`config.mk`:
```
export PLATFORM = asap7
export DESIGN_NAME = uart_mmio_ctrl
export DESIGN_NICKNAME = d
export VERILOG_FILES = /design/src/rtl/uart_mmio_ctrl.sv
export SDC_FILE = /design/constraint.sdc
export NUM_CORES = 1
export LEC_CHECK = 0
export BUFFER_PORTS_ARGS = -buffer_cell BUFx2_ASAP7_75t_R
export CELL_PAD_IN_SITES_DETAIL_PLACEMENT = 1
export CELL_PAD_IN_SITES_GLOBAL_PLACEMENT = 2
export CORE_ASPECT_RATIO = 0.6
export CORE_MARGIN = 1.2
export CORE_UTILIZATION = 30
export CORNER = BC
export DETAILED_ROUTE_END_ITERATION = 8
export PLACE_DENSITY = 0.82
export SLEW_MARGIN = 20
export SYNTH_ARGS = -nofsm -noshare
export SYNTH_HDL_FRONTEND = slang
export SYNTH_SLANG_ARGS = --single-unit
```
`constraint.sdc`:
```
# times in ps, capacitances in fF
create_clock -name clk -period 210 [get_ports clk]
set_input_delay 31.5 -clock clk [delete_from_list [all_inputs] [get_ports clk]]
set_output_delay 31.5 -clock clk [all_outputs]
set_load 2 [all_outputs]
```
`src/rtl/uart_mmio_ctrl.sv`:
```
// Memory-mapped 8N1 UART for the RV32I data bus; read data is combinational.
// Define UART_PARITY_EN to add an even-parity bit (11-bit frames) and a sticky parity_err.
module uart_mmio_ctrl #(
  parameter int CLKS_PER_BIT = 434,
  parameter int DATA_W       = 32
) (
  input  logic              clk,
  input  logic              rst,
  input  logic [31:0]       addr,
  input  logic [DATA_W-1:0] wdata,
  input  logic              we,
  input  logic              re,
  output logic [DATA_W-1:0] rdata,
  output logic              sel,
  output logic              uart_tx,
  input  logic              uart_rx
);

  // Same values as the mem_pkg UART constants used by the core's address decode.
  localparam logic [31:0] UART_TX_ADDR      = 32'h1001_0300;
  localparam logic [31:0] UART_RX_ADDR      = 32'h1001_0304;
  localparam logic [31:0] UART_BUSY_ADDR    = 32'h1001_0308;
  localparam logic [31:0] UART_RX_DONE_ADDR = 32'h1001_030c;

  localparam int              CNT_W    = $clog2(CLKS_PER_BIT);
  localparam logic [CNT_W-1:0] CNT_ZERO = CNT_W'(0);
  localparam logic [CNT_W-1:0] CNT_ONE  = CNT_W'(1);
  localparam logic [CNT_W-1:0] CNT_LAST = CNT_W'(CLKS_PER_BIT - 1);
  localparam logic [CNT_W-1:0] CNT_HALF = CNT_W'(CLKS_PER_BIT / 2 - 1);

  typedef enum logic [2:0] {
    ST_IDLE  = 3'd0,
    ST_START = 3'd1,
    ST_DATA  = 3'd2,
    ST_PAR   = 3'd3,
    ST_STOP  = 3'd4
  } state_e;

`ifdef UART_PARITY_EN
  function automatic logic even_parity(input logic [7:0] b);
    return ^b;
  endfunction
`endif

  logic hit_tx, hit_rx, hit_busy, hit_done;
  logic unused_wdata;

  assign hit_tx   = (addr == UART_TX_ADDR);
  assign hit_rx   = (addr == UART_RX_ADDR);
  assign hit_busy = (addr == UART_BUSY_ADDR);
  assign hit_done = (addr == UART_RX_DONE_ADDR);
  assign sel      = hit_tx | hit_rx | hit_busy | hit_done;
  assign unused_wdata = ^wdata[DATA_W-1:8];

  // ---------------- TX path ----------------
  state_e           tx_state_q, tx_state_d;
  logic [CNT_W-1:0] tx_cnt_q, tx_cnt_d;
  logic [2:0]       tx_idx_q, tx_idx_d;
  logic [7:0]       tx_shift_q, tx_shift_d;
  logic             uart_tx_q, uart_tx_d;
  logic             busy_q, busy_d;
  logic             tx_bit_end;
  logic             tx_start;
`ifdef UART_PARITY_EN
  logic             tx_par_q, tx_par_d;
`endif

  assign tx_bit_end = (tx_cnt_q == CNT_LAST);
  assign tx_start   = we & hit_tx & ~busy_q;
  assign uart_tx    = uart_tx_q;

  always_comb begin
    tx_state_d = tx_state_q;
    tx_cnt_d   = tx_cnt_q;
    tx_idx_d   = tx_idx_q;
    tx_shift_d = tx_shift_q;
    uart_tx_d  = uart_tx_q;
    busy_d     = busy_q;
`ifdef UART_PARITY_EN
    tx_par_d   = tx_par_q;
`endif
    case (tx_state_q)
      ST_IDLE: begin
        if (tx_start) begin
          tx_shift_d = wdata[7:0];
`ifdef UART_PARITY_EN
          tx_par_d   = even_parity(wdata[7:0]);
`endif
          tx_cnt_d   = CNT_ZERO;
          uart_tx_d  = 1'b0;
          busy_d     = 1'b1;
          tx_state_d = ST_START;
        end else begin
          uart_tx_d  = 1'b1;
          busy_d     = 1'b0;
        end
      end
      ST_START: begin
        if (tx_bit_end) begin
          tx_cnt_d   = CNT_ZERO;
          tx_idx_d   = 3'd0;
          uart_tx_d  = tx_shift_q[0];
          tx_state_d = ST_DATA;
        end else begin
          tx_cnt_d   = tx_cnt_q + CNT_ONE;
        end
      end
      ST_DATA: begin
        if (tx_bit_end) begin
          tx_cnt_d = CNT_ZERO;
          if (tx_idx_q == 3'd7) begin
`ifdef UART_PARITY_EN
            uart_tx_d  = tx_par_q;
            tx_state_d = ST_PAR;
`else
            uart_tx_d  = 1'b1;
            tx_state_d = ST_STOP;
`endif
          end else begin
            // Shift register walks the byte LSB first; bit [1] is the next bit out.
            tx_idx_d   = tx_idx_q + 3'd1;
            tx_shift_d = {1'b0, tx_shift_q[7:1]};
            uart_tx_d  = tx_shift_q[1];
          end
        end else begin
          tx_cnt_d = tx_cnt_q + CNT_ONE;
        end
      end
`ifdef UART_PARITY_EN
      ST_PAR: begin
        if (tx_bit_end) begin
          tx_cnt_d   = CNT_ZERO;
          uart_tx_d  = 1'b1;
          tx_state_d = ST_STOP;
        end else begin
          tx_cnt_d   = tx_cnt_q + CNT_ONE;
        end
      end
`endif
      ST_STOP: begin
        if (tx_bit_end) begin
          tx_cnt_d   = CNT_ZERO;
          busy_d     = 1'b0;
          tx_state_d = ST_IDLE;
        end else begin
          tx_cnt_d   = tx_cnt_q + CNT_ONE;
        end
      end
      default: begin
        tx_cnt_d   = CNT_ZERO;
        uart_tx_d  = 1'b1;
        busy_d     = 1'b0;
        tx_state_d = ST_IDLE;
      end
    endcase
  end

  always_ff @(posedge clk) begin
    if (rst) begin
      tx_state_q <= ST_IDLE;
      tx_cnt_q   <= CNT_ZERO;
      tx_idx_q   <= 3'd0;
      tx_shift_q <= 8'h00;
      uart_tx_q  <= 1'b1;
      busy_q     <= 1'b0;
`ifdef UART_PARITY_EN
      tx_par_q   <= 1'b0;
`endif
    end else begin
      tx_state_q <= tx_state_d;
      tx_cnt_q   <= tx_cnt_d;
      tx_idx_q   <= tx_idx_d;
      tx_shift_q <= tx_shift_d;
      uart_tx_q  <= uart_tx_d;
      busy_q     <= busy_d;
`ifdef UART_PARITY_EN
      tx_par_q   <= tx_par_d;
`endif
    end
  end

  // ---------------- RX path ----------------
  state_e           rx_state_q, rx_state_d;
  logic [CNT_W-1:0] rx_cnt_q, rx_cnt_d;
  logic [2:0]       rx_idx_q, rx_idx_d;
  logic [7:0]       rx_shift_q, rx_shift_d;
  logic [7:0]       rx_data_q, rx_data_d;
  logic             rx_done_q, rx_done_d;
  logic [1:0]       rx_sync_q;
  logic             rx_prev_q;
  logic             rxs, rx_bit_end, rx_load, rx_clear;
  logic             parity_err_rd;
`ifdef UART_PARITY_EN
  logic             rx_par_bad_q, rx_par_bad_d;
  logic             parity_err_q, parity_err_d;
  logic             rx_par_set;
`endif

  assign rxs        = rx_sync_q[1];
  assign rx_bit_end = (rx_cnt_q == CNT_LAST);
  assign rx_clear   = (re & hit_rx) | (we & hit_done);

  always_comb begin
    rx_state_d = rx_state_q;
    rx_cnt_d   = rx_cnt_q;
    rx_idx_d   = rx_idx_q;
    rx_shift_d = rx_shift_q;
    rx_load    = 1'b0;
`ifdef UART_PARITY_EN
    rx_par_bad_d = rx_par_bad_q;
    rx_par_set   = 1'b0;
`endif
    case (rx_state_q)
      ST_IDLE: begin
        if (rx_prev_q && !rxs) begin
          rx_cnt_d   = CNT_ZERO;
          rx_state_d = ST_START;
        end else begin
          rx_cnt_d   = CNT_ZERO;
        end
      end
      ST_START: begin
        // Re-check the start bit at its midpoint to reject short glitches.
        if (rx_cnt_q == CNT_HALF) begin
          rx_cnt_d   = CNT_ZERO;
          rx_idx_d   = 3'd0;
          rx_state_d = rxs ? ST_IDLE : ST_DATA;
        end else begin
          rx_cnt_d   = rx_cnt_q + CNT_ONE;
        end
      end
      ST_DATA: begin
        if (rx_bit_end) begin
          rx_cnt_d   = CNT_ZERO;
          rx_shift_d = {rxs, rx_shift_q[7:1]};
          if (rx_idx_q == 3'd7) begin
`ifdef UART_PARITY_EN
            rx_state_d = ST_PAR;
`else
            rx_state_d = ST_STOP;
`endif
          end else begin
            rx_idx_d   = rx_idx_q + 3'd1;
          end
        end else begin
          rx_cnt_d = rx_cnt_q + CNT_ONE;
        end
      end
`ifdef UART_PARITY_EN
      ST_PAR: begin
        if (rx_bit_end) begin
          rx_cnt_d     = CNT_ZERO;
          rx_par_bad_d = (rxs != even_parity(rx_shift_q));
          rx_par_set   = (rxs != even_parity(rx_shift_q));
          rx_state_d   = ST_STOP;
        end else begin
          rx_cnt_d     = rx_cnt_q + CNT_ONE;
        end
      end
`endif
      ST_STOP: begin
        if (rx_bit_end) begin
          rx_cnt_d   = CNT_ZERO;
`ifdef UART_PARITY_EN
          rx_load    = rxs & ~rx_par_bad_q;
          rx_par_bad_d = 1'b0;
`else
          rx_load    = rxs;
`endif
          rx_state_d = ST_IDLE;
        end else begin
          rx_cnt_d   = rx_cnt_q + CNT_ONE;
        end
      end
      default: begin
        rx_cnt_d   = CNT_ZERO;
        rx_state_d = ST_IDLE;
      end
    endcase
  end

  // A completing byte takes priority over a same-cycle clear.
  always_comb begin
    rx_data_d = rx_load ? rx_shift_q : rx_data_q;
    if (rx_load) begin
      rx_done_d = 1'b1;
    end else if (rx_clear) begin
      rx_done_d = 1'b0;
    end else begin
      rx_done_d = rx_done_q;
    end
`ifdef UART_PARITY_EN
    if (rx_par_set) begin
      parity_err_d = 1'b1;
    end else if (we && hit_done) begin
      parity_err_d = 1'b0;
    end else begin
      parity_err_d = parity_err_q;
    end
    parity_err_rd = parity_err_q;
`else
    parity_err_rd = 1'b0;
`endif
  end

  always_ff @(posedge clk) begin
    if (rst) begin
      rx_state_q <= ST_IDLE;
      rx_cnt_q   <= CNT_ZERO;
      rx_idx_q   <= 3'd0;
      rx_shift_q <= 8'h00;
      rx_data_q  <= 8'h00;
      rx_done_q  <= 1'b0;
      rx_sync_q  <= 2'b11;
      rx_prev_q  <= 1'b1;
`ifdef UART_PARITY_EN
      rx_par_bad_q <= 1'b0;
      parity_err_q <= 1'b0;
`endif
    end else begin
      rx_state_q <= rx_state_d;
      rx_cnt_q   <= rx_cnt_d;
      rx_idx_q   <= rx_idx_d;
      rx_shift_q <= rx_shift_d;
      rx_data_q  <= rx_data_d;
      rx_done_q  <= rx_done_d;
      rx_sync_q  <= {rx_sync_q[0], uart_rx};
      rx_prev_q  <= rxs;
`ifdef UART_PARITY_EN
      rx_par_bad_q <= rx_par_bad_d;
      parity_err_q <= parity_err_d;
`endif
    end
  end

  // Load data mux; TX_ADDR and unmatched addresses read as zero.
  always_comb begin
    if (re) begin
      case (addr)
        UART_RX_ADDR:      rdata = {24'h00_0000, rx_data_q};
        UART_BUSY_ADDR:    rdata = {31'h0000_0000, busy_q};
        UART_RX_DONE_ADDR: rdata = {30'h0000_0000, parity_err_rd, rx_done_q};
        default:           rdata = 32'h0000_0000;
      endcase
    end else begin
      rdata = 32'h0000_0000;
    end
  end

endmodule

```
==> flow_summary.json, run 1 <==
{
  "synthAdderAreaFrac_pct": 0,
  "slew_headroom_pct": 81.3,
  "critPathLaunch": "addr[0]",
  "cp_max_fo": 2,
  "min_path_type": "input pin to register",
  "cts_tree": "built",
  "placed_cell_area_sq_um": 58.0,
  "cts_max_level": 3,
  "path_cells": "BUFx6f, OR4x1, OR5x1, NOR3x1, AND2x4, BUFx6f, AND4x1, BUFx3",
  "die_area_sq_um": 241,
  "routedWlPerCell_um": 2.02,
  "gp_routability_congestion": 0.570,
  "grt_pass1_vias": 3823,
  "p_total_uw": 1300,
  "dieHeight_um": 12.5,
  "worst_slew_pin_slew_ps": 59.7,
  "core-area_sq_um": 163,
  "crit_path_frequent_cell": "BUFx6f",
  "synth_flop_cell": "DFFHQNx1",
  "yosys_warnings": 1,
  "fin_ws_ps": -2.82,
  "yosys.area_share.xor_xnor_pct": 1.57,
  "rr_startpoint": "tx_state_q[0]",
  "fin_crit_sh_pct": 101,
  "areaGrowthSynthToFinish_pct": 20.9,
  "diodes": 0,
  "cts_buffer_depth": 2,
  "rows": 36,
  "syn_area_sq_um": 51.2,
  "ir_worst_vdd_uv": 4500,
  "cp_top_family": "simple AND/OR/NAND/NOR gates",
  "drtAntennaViolNets": 0,
  "async_reset_ff_share_pct": 0,
  "p_per_area_nw_per_um2": 21000,
  "p_leak_uw": 0.0404,
  "nets": 570,
  "outcome": "complete, but fails checks",
  "min_path_cells": 2,
  "fmax_mhz": 4700,
  "ys_ff_latch": 60,
  "overflow": 0,
  "period_needed_ps": 213,
  "clk_pin_slew_ps": 16,
  "rr_worst_depth": 7,
  "drive_gt1_share_pct": 35.0,
  "die_w_um": 19.3,
  "hold_slack_ps": 2.34,
  "synth_comb_area_leader": "simple AND/OR/NAND/NOR gates",
  "criticalPathCategory": "input pin to primary output",
  "io-pin-count": 103,
  "dr_total_vias": 3917,
  "cp_num_buf_inv": 3,
  "min-delay-start": "rst",
  "syn_area_per_cell_sq_um": 0.123,
  "wirelength_mm": 1.17,
  "setup_tns_ps": -2.82,
  "grt.total_usage_pct": 6.08,
  "fin_skew_ps": 2.67,
  "setup_viol": 1,
  "synth_compound_area_share_pct": 25.7,
  "postLayoutCellArea_sq_um": 62.0,
  "max-cap-violations": 0,
  "cts_buffers": 9,
  "io_buffer_count": 54,
  "cp_num_cells": 8,
  "critPathCaptureType": "primary output",
  "rsz0062_at_grt": "true",
  "post-dp-hpwl_um": 908,
  "grt_pass1_wl_mm": 1.87,
  "viasPerCell": 6.78,
  "cpPeakStageDelay_ps": 30,
  "clock_sinks": 60,
  "synth-simple-area-share_pct": 27.5,
  "ys_seq_area_share_pct": 34.1,
  "cts_root_buf": "BUFx4",
  "drc": 0,
  "violations": "setup timing",
  "slew_viol_final": 0,
  "drtIter0Drc": 117,
  "arrival_ps": 181,
  "netlist_instances": 417,
  "cp-start-kind": "input pin",
  "cp.required_ps": 179,
  "hold_viol": 0,
  "grt_start_max_net_pins": 29,
  "crit_slowest_cell": "OR5x1",
  "clkLatencyLatePin_ps": 47,
  "initial_core_util_pct": 31.4,
  "ys_types": 33,
  "drt_first_pass_iters": 3
}
Yosys cell counts (all sizes together) (9+ instances only):
library cell,count,area share [%]
OR3,18,3.1
NAND2,30,5.2
INV,46,3.9
AO21,33,5.6
DFFHQN,60,34
OR4,13,2.6
OR2,10,1.7
BUF,46,7.1
NOR2,22,3.8
AND2,15,2.6
OA211,24,5.5
AOI211,16,5.5
OAI21,9,2.0
AND4,10,2.0
AND3,18,3.1
report_power, final:
| group | switching, uW | internal (uW) |
|---|---|---|
| sequential | 18.8 | 463 |
| combinational | 134 | 116 |
| clock | 177 | 395 |
placed cells by master (no fill, tap or decap), types with 5 or more instances in the layout:
master	synthesis	layout
DFFHQNx1	60	60
BUFx3	1	48
INVx1	46	45
BUFx2	43	45
AO21x1	33	33
NAND2x1	29	29
OA211x2	24	24
TIELOx1	1	24
NOR2x1	22	22
OR3x1	18	18
AND3x1	18	18
AOI211x1	16	16
AND2x2	15	14
OR4x1	13	13
AND4x1	10	10
OR2x2	10	10
OAI21x1	9	9
BUFx4	0	9
AOI21x1	7	7
AO32x1	7	7
OA21x2	6	6
OR5x1	5	5
AND5x1	5	5
layer usage:
layer	up-vias	GRT usage, %	routed length [um]
M1	1593	-	-
M2	2078	16.1	569
M3	207	9.67	445
M4	39	2.28	117
M5	0	1.98	37
M6	0	0	0
M7	-	0	0
registers in the layout (all words and copies together), names as in the netlist:
signal,flops
tx_cnt_q,9
rx_state_q,3
rx_data_q,8
rx_cnt_q,9
rx_sync_q,2
rx_idx_q,3
rx_prev_q,1
tx_idx_q,3
rx_shift_q,8
rx_done_q,1
uart_tx,1
tx_state_q,3
tx_shift_q,8
busy_q,1
kinds of logic (layout without fill, tap and decap cells):
logic type,Yosys count,after routing
flip-flops,60,60
other,1,24
XOR/XNOR,5,5
AND/OR/NAND/NOR,150,150
AO/OA/AOI/OAI,109,109
buffers and inverters,92,158
layout make-up:
type	instances	area, sq um
timing repair buffer	96	7.99
inverter	46	2.03
clock inverter	1	0.0729
sequential	60	17.5
multi-input combinational	264	28.2
tie	24	1.05
tap	72	2.10
fill	998	101
clock buffer	15	2.97
final timing paths:
kind | endpoint | slack [ps]
setup / recovery | rdata[0] | -3
hold / removal | tx_idx_q[1] | 2
setup reg to reg | tx_idx_q[2] | 8
hold reg to reg | rx_sync_q[1] | 32
per-stage QoR:
stage	instances	setup WS [ps]	util [%]
after floorplan	440	-6.74	-
after global placement	557	-23.9	35.5
after detailed placement	557	-26.7	35.5
after CTS	577	-2.44	37.8
after global routing	578	-6.08	38.0
final	578	-2.82	38.0
repair_timing:
item / 4_1_cts / 5_1_grt
setup endpoints to repair: 8 / 8
hold buffers: 1 / 0
setup buffers: 3 / 1
hold endpoints to repair: 1 / 0
pin swaps: 6 / 5
gates resized for setup: 12 / 7
Power figures use the tool's default switching activity.
==> inputs of run 2 (changes only) <==
--- a/config.mk
+++ b/config.mk
@@ -10,10 +10,11 @@
 export CELL_PAD_IN_SITES_GLOBAL_PLACEMENT = 2
 export CORE_ASPECT_RATIO = 0.6
 export CORE_MARGIN = 1.2
-export CORE_UTILIZATION = 30
+export CORE_UTILIZATION = 31
 export CORNER = BC
+export CTS_BUF_LIST = BUFx8_ASAP7_75t_R
 export DETAILED_ROUTE_END_ITERATION = 8
-export PLACE_DENSITY = 0.82
+export PLACE_DENSITY = 0.84
 export SLEW_MARGIN = 20
 export SYNTH_ARGS = -nofsm -noshare
 export SYNTH_HDL_FRONTEND = slang
==> run 2 against run 1 <==
Compared with the run above:
- the run still ends with setup timing unresolved
- critical path depth unchanged
- non-clock buffer count down 4
- total power down 12%
- flip-flop and latch count unchanged
- utilization about the same
- worst hold slack better by 2.3 ps
- global-route usage about the same
- die area down 2.7%
- sequential share of layout area up 0.48 points
- wire length down 0.94%
- largest cell class unchanged
==> flow_summary.json, run 2 (synthesis gave the netlist of run 1 again) <==
{
  "cts_tree": "built",
  "grt_start_max_net_pins": 29,
  "die_w_um": 19.0,
  "grt.total_usage_pct": 6.12,
  "areaGrowthSynthToFinish_pct": 18.9,
  "fin_crit_sh_pct": 102,
  "crit_path_frequent_cell": "BUFx6f",
  "internal_power_uw": 813,
  "criticalPathCategory": "input pin to primary output",
  "core-area_sq_um": 161,
  "rsz0062_at_grt": "true",
  "drc": 0,
  "violations": "setup timing",
  "p_per_area_nw_per_um2": 18900,
  "overflow": 0,
  "grt_pass1_vias": 3805,
  "drtIter0Drc": 88,
  "rows": 36,
  "comb_power_share_pct": 21.8,
  "path_cells": "BUFx6f, OR4x1, OR5x1, NOR3x1, AND2x4, BUFx6f, AND4x1, BUFx3",
  "min_path_type": "input pin to register",
  "nFillCells": 987,
  "m2Wirelength_um": 560,
  "cp.required_ps": 179,
  "clkLatencyLatePin_ps": 40,
  "outcome": "complete, but fails checks",
  "worst_slew_pin_slew_ps": 67.3,
  "fmax_mhz": 4660,
  "max-cap-violations": 0,
  "p_leak_uw": 0.0390,
  "final_cell_mix": "DFFHQNx1 (60), INVx1 (46), BUFx2 (43), BUFx3 (43), AO21x1 (33)",
  "multi_input_area_sq_um": 28.2,
  "p_clk_share_pct": 36.2,
  "ir_worst_vdd_uv": 5010,
  "cp_num_buf_inv": 3,
  "grt_pass1_wl_mm": 1.86,
  "fin_skew_ps": 2.34,
  "drtAntennaViolNets": 0,
  "clk_pin_slew_ps": 12,
  "period_needed_ps": 215,
  "cts_root_buf": "BUFx8",
  "initial_core_util_pct": 31.9,
  "clock_sinks": 60,
  "drt_first_pass_iters": 4,
  "post-dp-hpwl_um": 890,
  "hold_slack_ps": 4.59,
  "io-pin-count": 103,
  "cp_top_family": "simple AND/OR/NAND/NOR gates",
  "routedWlPerCell_um": 2.02,
  "slew_viol_final": 0,
  "setup_viol": 1,
  "m3_length_um": 462,
  "p_sw_uw": 340,
  "fin_ws_ps": -4.62,
  "cts_max_level": 3,
  "setup_tns_ps": -4.62,
  "rr_worst_depth": 7,
  "top_regs": "rx_cnt_q: 9 flops, tx_cnt_q: 9 flops",
  "cp_num_cells": 8,
  "dieHeight_um": 12.4,
  "io_buffer_count": 54,
  "cts_buffer_depth": 2,
  "nets": 566,
  "slew_headroom_pct": 79.0,
  "crit_slowest_cell": "OR5x1",
  "dr_total_vias": 3952,
  "gp_routability_congestion": 0.560,
  "regArea_sq_um": 17.5,
  "viasPerCell": 6.89,
  "route.m4.wl_um": 95,
  "drive_gt1_share_pct": 34.3,
  "seqPwrFrac_pct": 42.0,
  "p_total_uw": 1150,
  "critPathCaptureType": "primary output",
  "arrival_ps": 183,
  "swShare_pct": 29.5,
  "hold_viol": 0,
  "cts_buffers": 9,
  "cp-start-kind": "input pin",
  "cp_max_fo": 2,
  "ff2ff_setup_slack_ps": 8,
  "diodes": 0,
  "die_area_sq_um": 235,
  "cpPeakStageDelay_ps": 31,
  "layout_commonest_cell": "DFFHQNx1",
  "min_path_cells": 2,
  "wirelength_mm": 1.16
}
[run 2: changes by cell type in the layout (fill, tap and decap cells not counted), sizes merged]
cell	change
INV	+5
BUF	-9
[run 2: timing repair]
item,in CTS,in global routing
endpoints found under the setup margin,8,8
hold buffers,0,0
setup buffers,3,0
resized for setup,12,7
pin swaps,5,5
[run 2: power groups by stage]
stage	Sequential, uW	Combinational [uW]	Clock (uW)
CTS	485	251	423
floorplan	496	202	0
global route	486	264	438
finish	484	252	417
global placement	497	245	0
detailed placement	498	249	0
[run 2: metrics by stage]
| stage | cells | worst slack, ps | instance area (sq um) | utilization [%] |
|---|---|---|---|---|
| after floorplan | 440 | -6.74 | 52.3 | - |
| after global placement | 555 | -26.1 | 57.9 | 36.0 |
| after detailed placement | 555 | -27.3 | 57.9 | 36.0 |
| after CTS | 574 | -4.18 | 60.8 | 37.9 |
| after global routing | 574 | -9.38 | 60.9 | 37.9 |
| final | 574 | -4.62 | 60.9 | 37.9 |
[run 2: cell type report]
class,instances,area share [%]
Timing Repair Buffer,92,12.8
Tap cell,72,3.45
Inverter,46,3.33
Sequential cell,60,28.7
Multi-Input combinational cell,264,46.4
Clock inverter,6,0.790
Clock buffer,10,2.87
Tie cell,24,1.72
[run 2: path summary, 6_finish.rpt]
kind                               startpoint       endpoint
worst max-delay path                  addr[0]       rdata[0]
worst min-delay path                  uart_rx   rx_sync_q[0]
worst max register to register  tx_state_q[1]  tx_state_q[0]
worst min register to register   rx_sync_q[0]   rx_sync_q[1]
[run 2: layer usage]
metal  part of all wire, %  vias up  GRT usage [%]
M4                     8.2       36           2.15
M7                       0        -              0
M2                      48     2128           15.9
M1                       -     1585              -
M3                      40      203           10.1
M6                       0        0              0
M5                     3.5        0           2.06
[run 2: worst register-to-register path: cells and delay by family (launching register included)]
family                 cells  stage delay (ps)
flip-flops                 1               55
buffers and inverters      2               33
AO/OA/AOI/OAI              2               40
AND/OR/NAND/NOR            3               61
==> inputs of run 3 (changes only) <==
--- a/config.mk
+++ b/config.mk
@@ -13,9 +13,10 @@
 export CORE_UTILIZATION = 31
 export CORNER = BC
 export CTS_BUF_LIST = BUFx8_ASAP7_75t_R
+export CTS_CLUSTER_DIAMETER = 40
 export DETAILED_ROUTE_END_ITERATION = 8
 export PLACE_DENSITY = 0.84
-export SLEW_MARGIN = 20
+export SETUP_SLACK_MARGIN = 15.0
 export SYNTH_ARGS = -nofsm -noshare
 export SYNTH_HDL_FRONTEND = slang
 export SYNTH_SLANG_ARGS = --single-unit
==> run 3 against run 2 <==
Compared with the run above:
- the flow now finishes without violations
- setup slack improved by 9.9 ps
- cell count rose by 2.3%
- die area did not move
- largest power group unchanged
==> flow_summary.json, run 3 (synthesis gave the netlist of run 1 again) <==
{
  "io-pin-count": 103,
  "fin_crit_sh_pct": 97.5,
  "fmax_mhz": 4880,
  "cts_tree": "built",
  "die_w_um": 19.0,
  "final_cell_mix": "DFFHQNx1 (58), BUFx3 (57), INVx1 (45), BUFx2 (42), AO21x1 (31)",
  "initial_core_util_pct": 31.9,
  "setup_viol": 0,
  "p_per_area_nw_per_um2": 18600,
  "p_total_uw": 1160,
  "rows": 36,
  "die_area_sq_um": 235,
  "max-cap-violations": 0,
  "drive_gt1_share_pct": 37.9,
  "core-area_sq_um": 161,
  "grt_pass1_wl_mm": 1.85,
  "dr_total_vias": 3995,
  "p_leak_uw": 0.0413,
  "grt_pass1_vias": 3898,
  "dieHeight_um": 12.4,
  "hold_slack_ps": 5.00,
  "post-dp-hpwl_um": 870,
  "crit_slowest_cell": "OR5x1",
  "worst_slew_pin_slew_ps": 59.9,
  "cts_buffer_depth": 2,
  "routedWlPerCell_um": 1.97,
  "cts_hold_buf": 0,
  "cp.required_ps": 179,
  "arrival_ps": 173,
  "cp_num_buf_inv": 2,
  "rsz0062_at_grt": "true",
  "top_regs": "rx_cnt_q: 9 flops, tx_cnt_q: 9 flops",
  "p_clk_share_pct": 35.6,
  "hold_viol": 0,
  "overflow": 0,
  "drt_first_pass_iters": 4,
  "io_buffer_count": 54,
  "clkLatencyLatePin_ps": 40,
  "fin_cells": 587,
  "cp_top_family": "simple AND/OR/NAND/NOR gates",
  "internal_power_uw": 822,
  "critPathCaptureType": "primary output",
  "viasPerCell": 6.81,
  "utilization_pct": 38.8,
  "grt.total_usage_pct": 6.01,
  "clock_sinks": 60,
  "nFillCells": 988,
  "gp_routability_congestion": 0.519,
  "drtIter0Drc": 95,
  "areaGrowthSynthToFinish_pct": 21.8,
  "swShare_pct": 29.2,
  "criticalPathCategory": "input pin to primary output",
  "min_path_type": "input pin to register",
  "cts_buffers": 9,
  "seqPwrFrac_pct": 41.6,
  "fin_skew_ps": 2.65,
  "period_needed_ps": 205,
  "layout_commonest_cell": "DFFHQNx1",
  "cts_max_level": 3,
  "diodes": 0,
  "slew_headroom_pct": 81.3,
  "drc": 0,
  "outcome": "finished, final reports clean",
  "wirelength_mm": 1.16,
  "cpPeakStageDelay_ps": 30,
  "comb_power_share_pct": 22.8,
  "place_ws_ps": -28.3,
  "cp_max_fo": 7,
  "nets": 579,
  "drtAntennaViolNets": 0,
  "ir_worst_vdd_uv": 5110,
  "slew_viol_final": 0,
  "cp-start-kind": "input pin",
  "fin_ws_ps": 5.26,
  "path_cells": "BUFx6f, OR4x1, OR5x1, NOR3x1, AND2x4, NAND3x2, NOR2x1, BUFx3",
  "cts_root_buf": "BUFx8",
  "p_sw_uw": 339,
  "dp.cells": 553,
  "grt_start_max_net_pins": 36,
  "clk_pin_slew_ps": 12
}
## run 3: area by class of cell
class | count | area, sq um | area share [%]
Clock buffer | 10 | 1.75 | 2.80
Clock inverter | 6 | 0.467 | 0.748
Inverter | 46 | 2.03 | 3.25
Multi-Input combinational cell | 264 | 28.5 | 45.8
Sequential cell | 60 | 17.5 | 28.1
Tap cell | 72 | 2.10 | 3.37
Tie cell | 24 | 1.05 | 1.68
Timing Repair Buffer | 105 | 8.92 | 14.3
## run 3: metrics by stage
stage	TNS [ps]	instance area [sq um]
after global routing	0	62.4
final	0	62.4
after global placement	-426	58.0
after CTS	0	61.7
after detailed placement	-440	58.0
after floorplan	-23.1	52.7
## run 3: path summary, 6_finish.rpt
| path | startpoint | slack (ps) | depth (start not counted) | to |
|---|---|---|---|---|
| worst min register to register | rx_sync_q[0] | 32 | 1 | rx_sync_q[1] |
| worst max register to register | rx_cnt_q[1] | 21 | 6 | rx_cnt_q[8] |
| worst max-delay path | addr[0] | 5 | 8 | rdata[3] |
| worst min-delay path | uart_rx | 5 | 2 | rx_sync_q[0] |
## run 3: what timing repair did
item	4_1_cts	5_1_grt
pin swaps	9	12
gates cloned	0	1
setup buffers	12	5
gates resized for setup	20	7
endpoints found under the setup margin	21	32
## run 3: worst register-to-register path, stage delays in order, from the launching register on
cell and delay, ps:
DFFHQNx1 42, OR4x1 34, OR2x2 24, OR3x1 26, OR2x2 20, XOR2x2 24, AND2x2 14
## run 3: power by group through the flow
stage | Clock [uW] | Combinational (uW) | Sequential (uW)
floorplan | 0 | 204 | 496
global placement | 0 | 247 | 497
detailed placement | 0 | 251 | 498
CTS | 421 | 265 | 482
global route | 434 | 279 | 484
finish | 413 | 265 | 483
## run 3: metal layers
metal / wire (um) / share of wire, % / track usage (%)
M2: 560 / 48 / 15.7
M3: 469 / 41 / 10.1
M4: 92 / 7.9 / 1.75
M5: 36 / 3.1 / 1.87
M6: 0 / 0 / 0
M7: 0 / 0 / 0
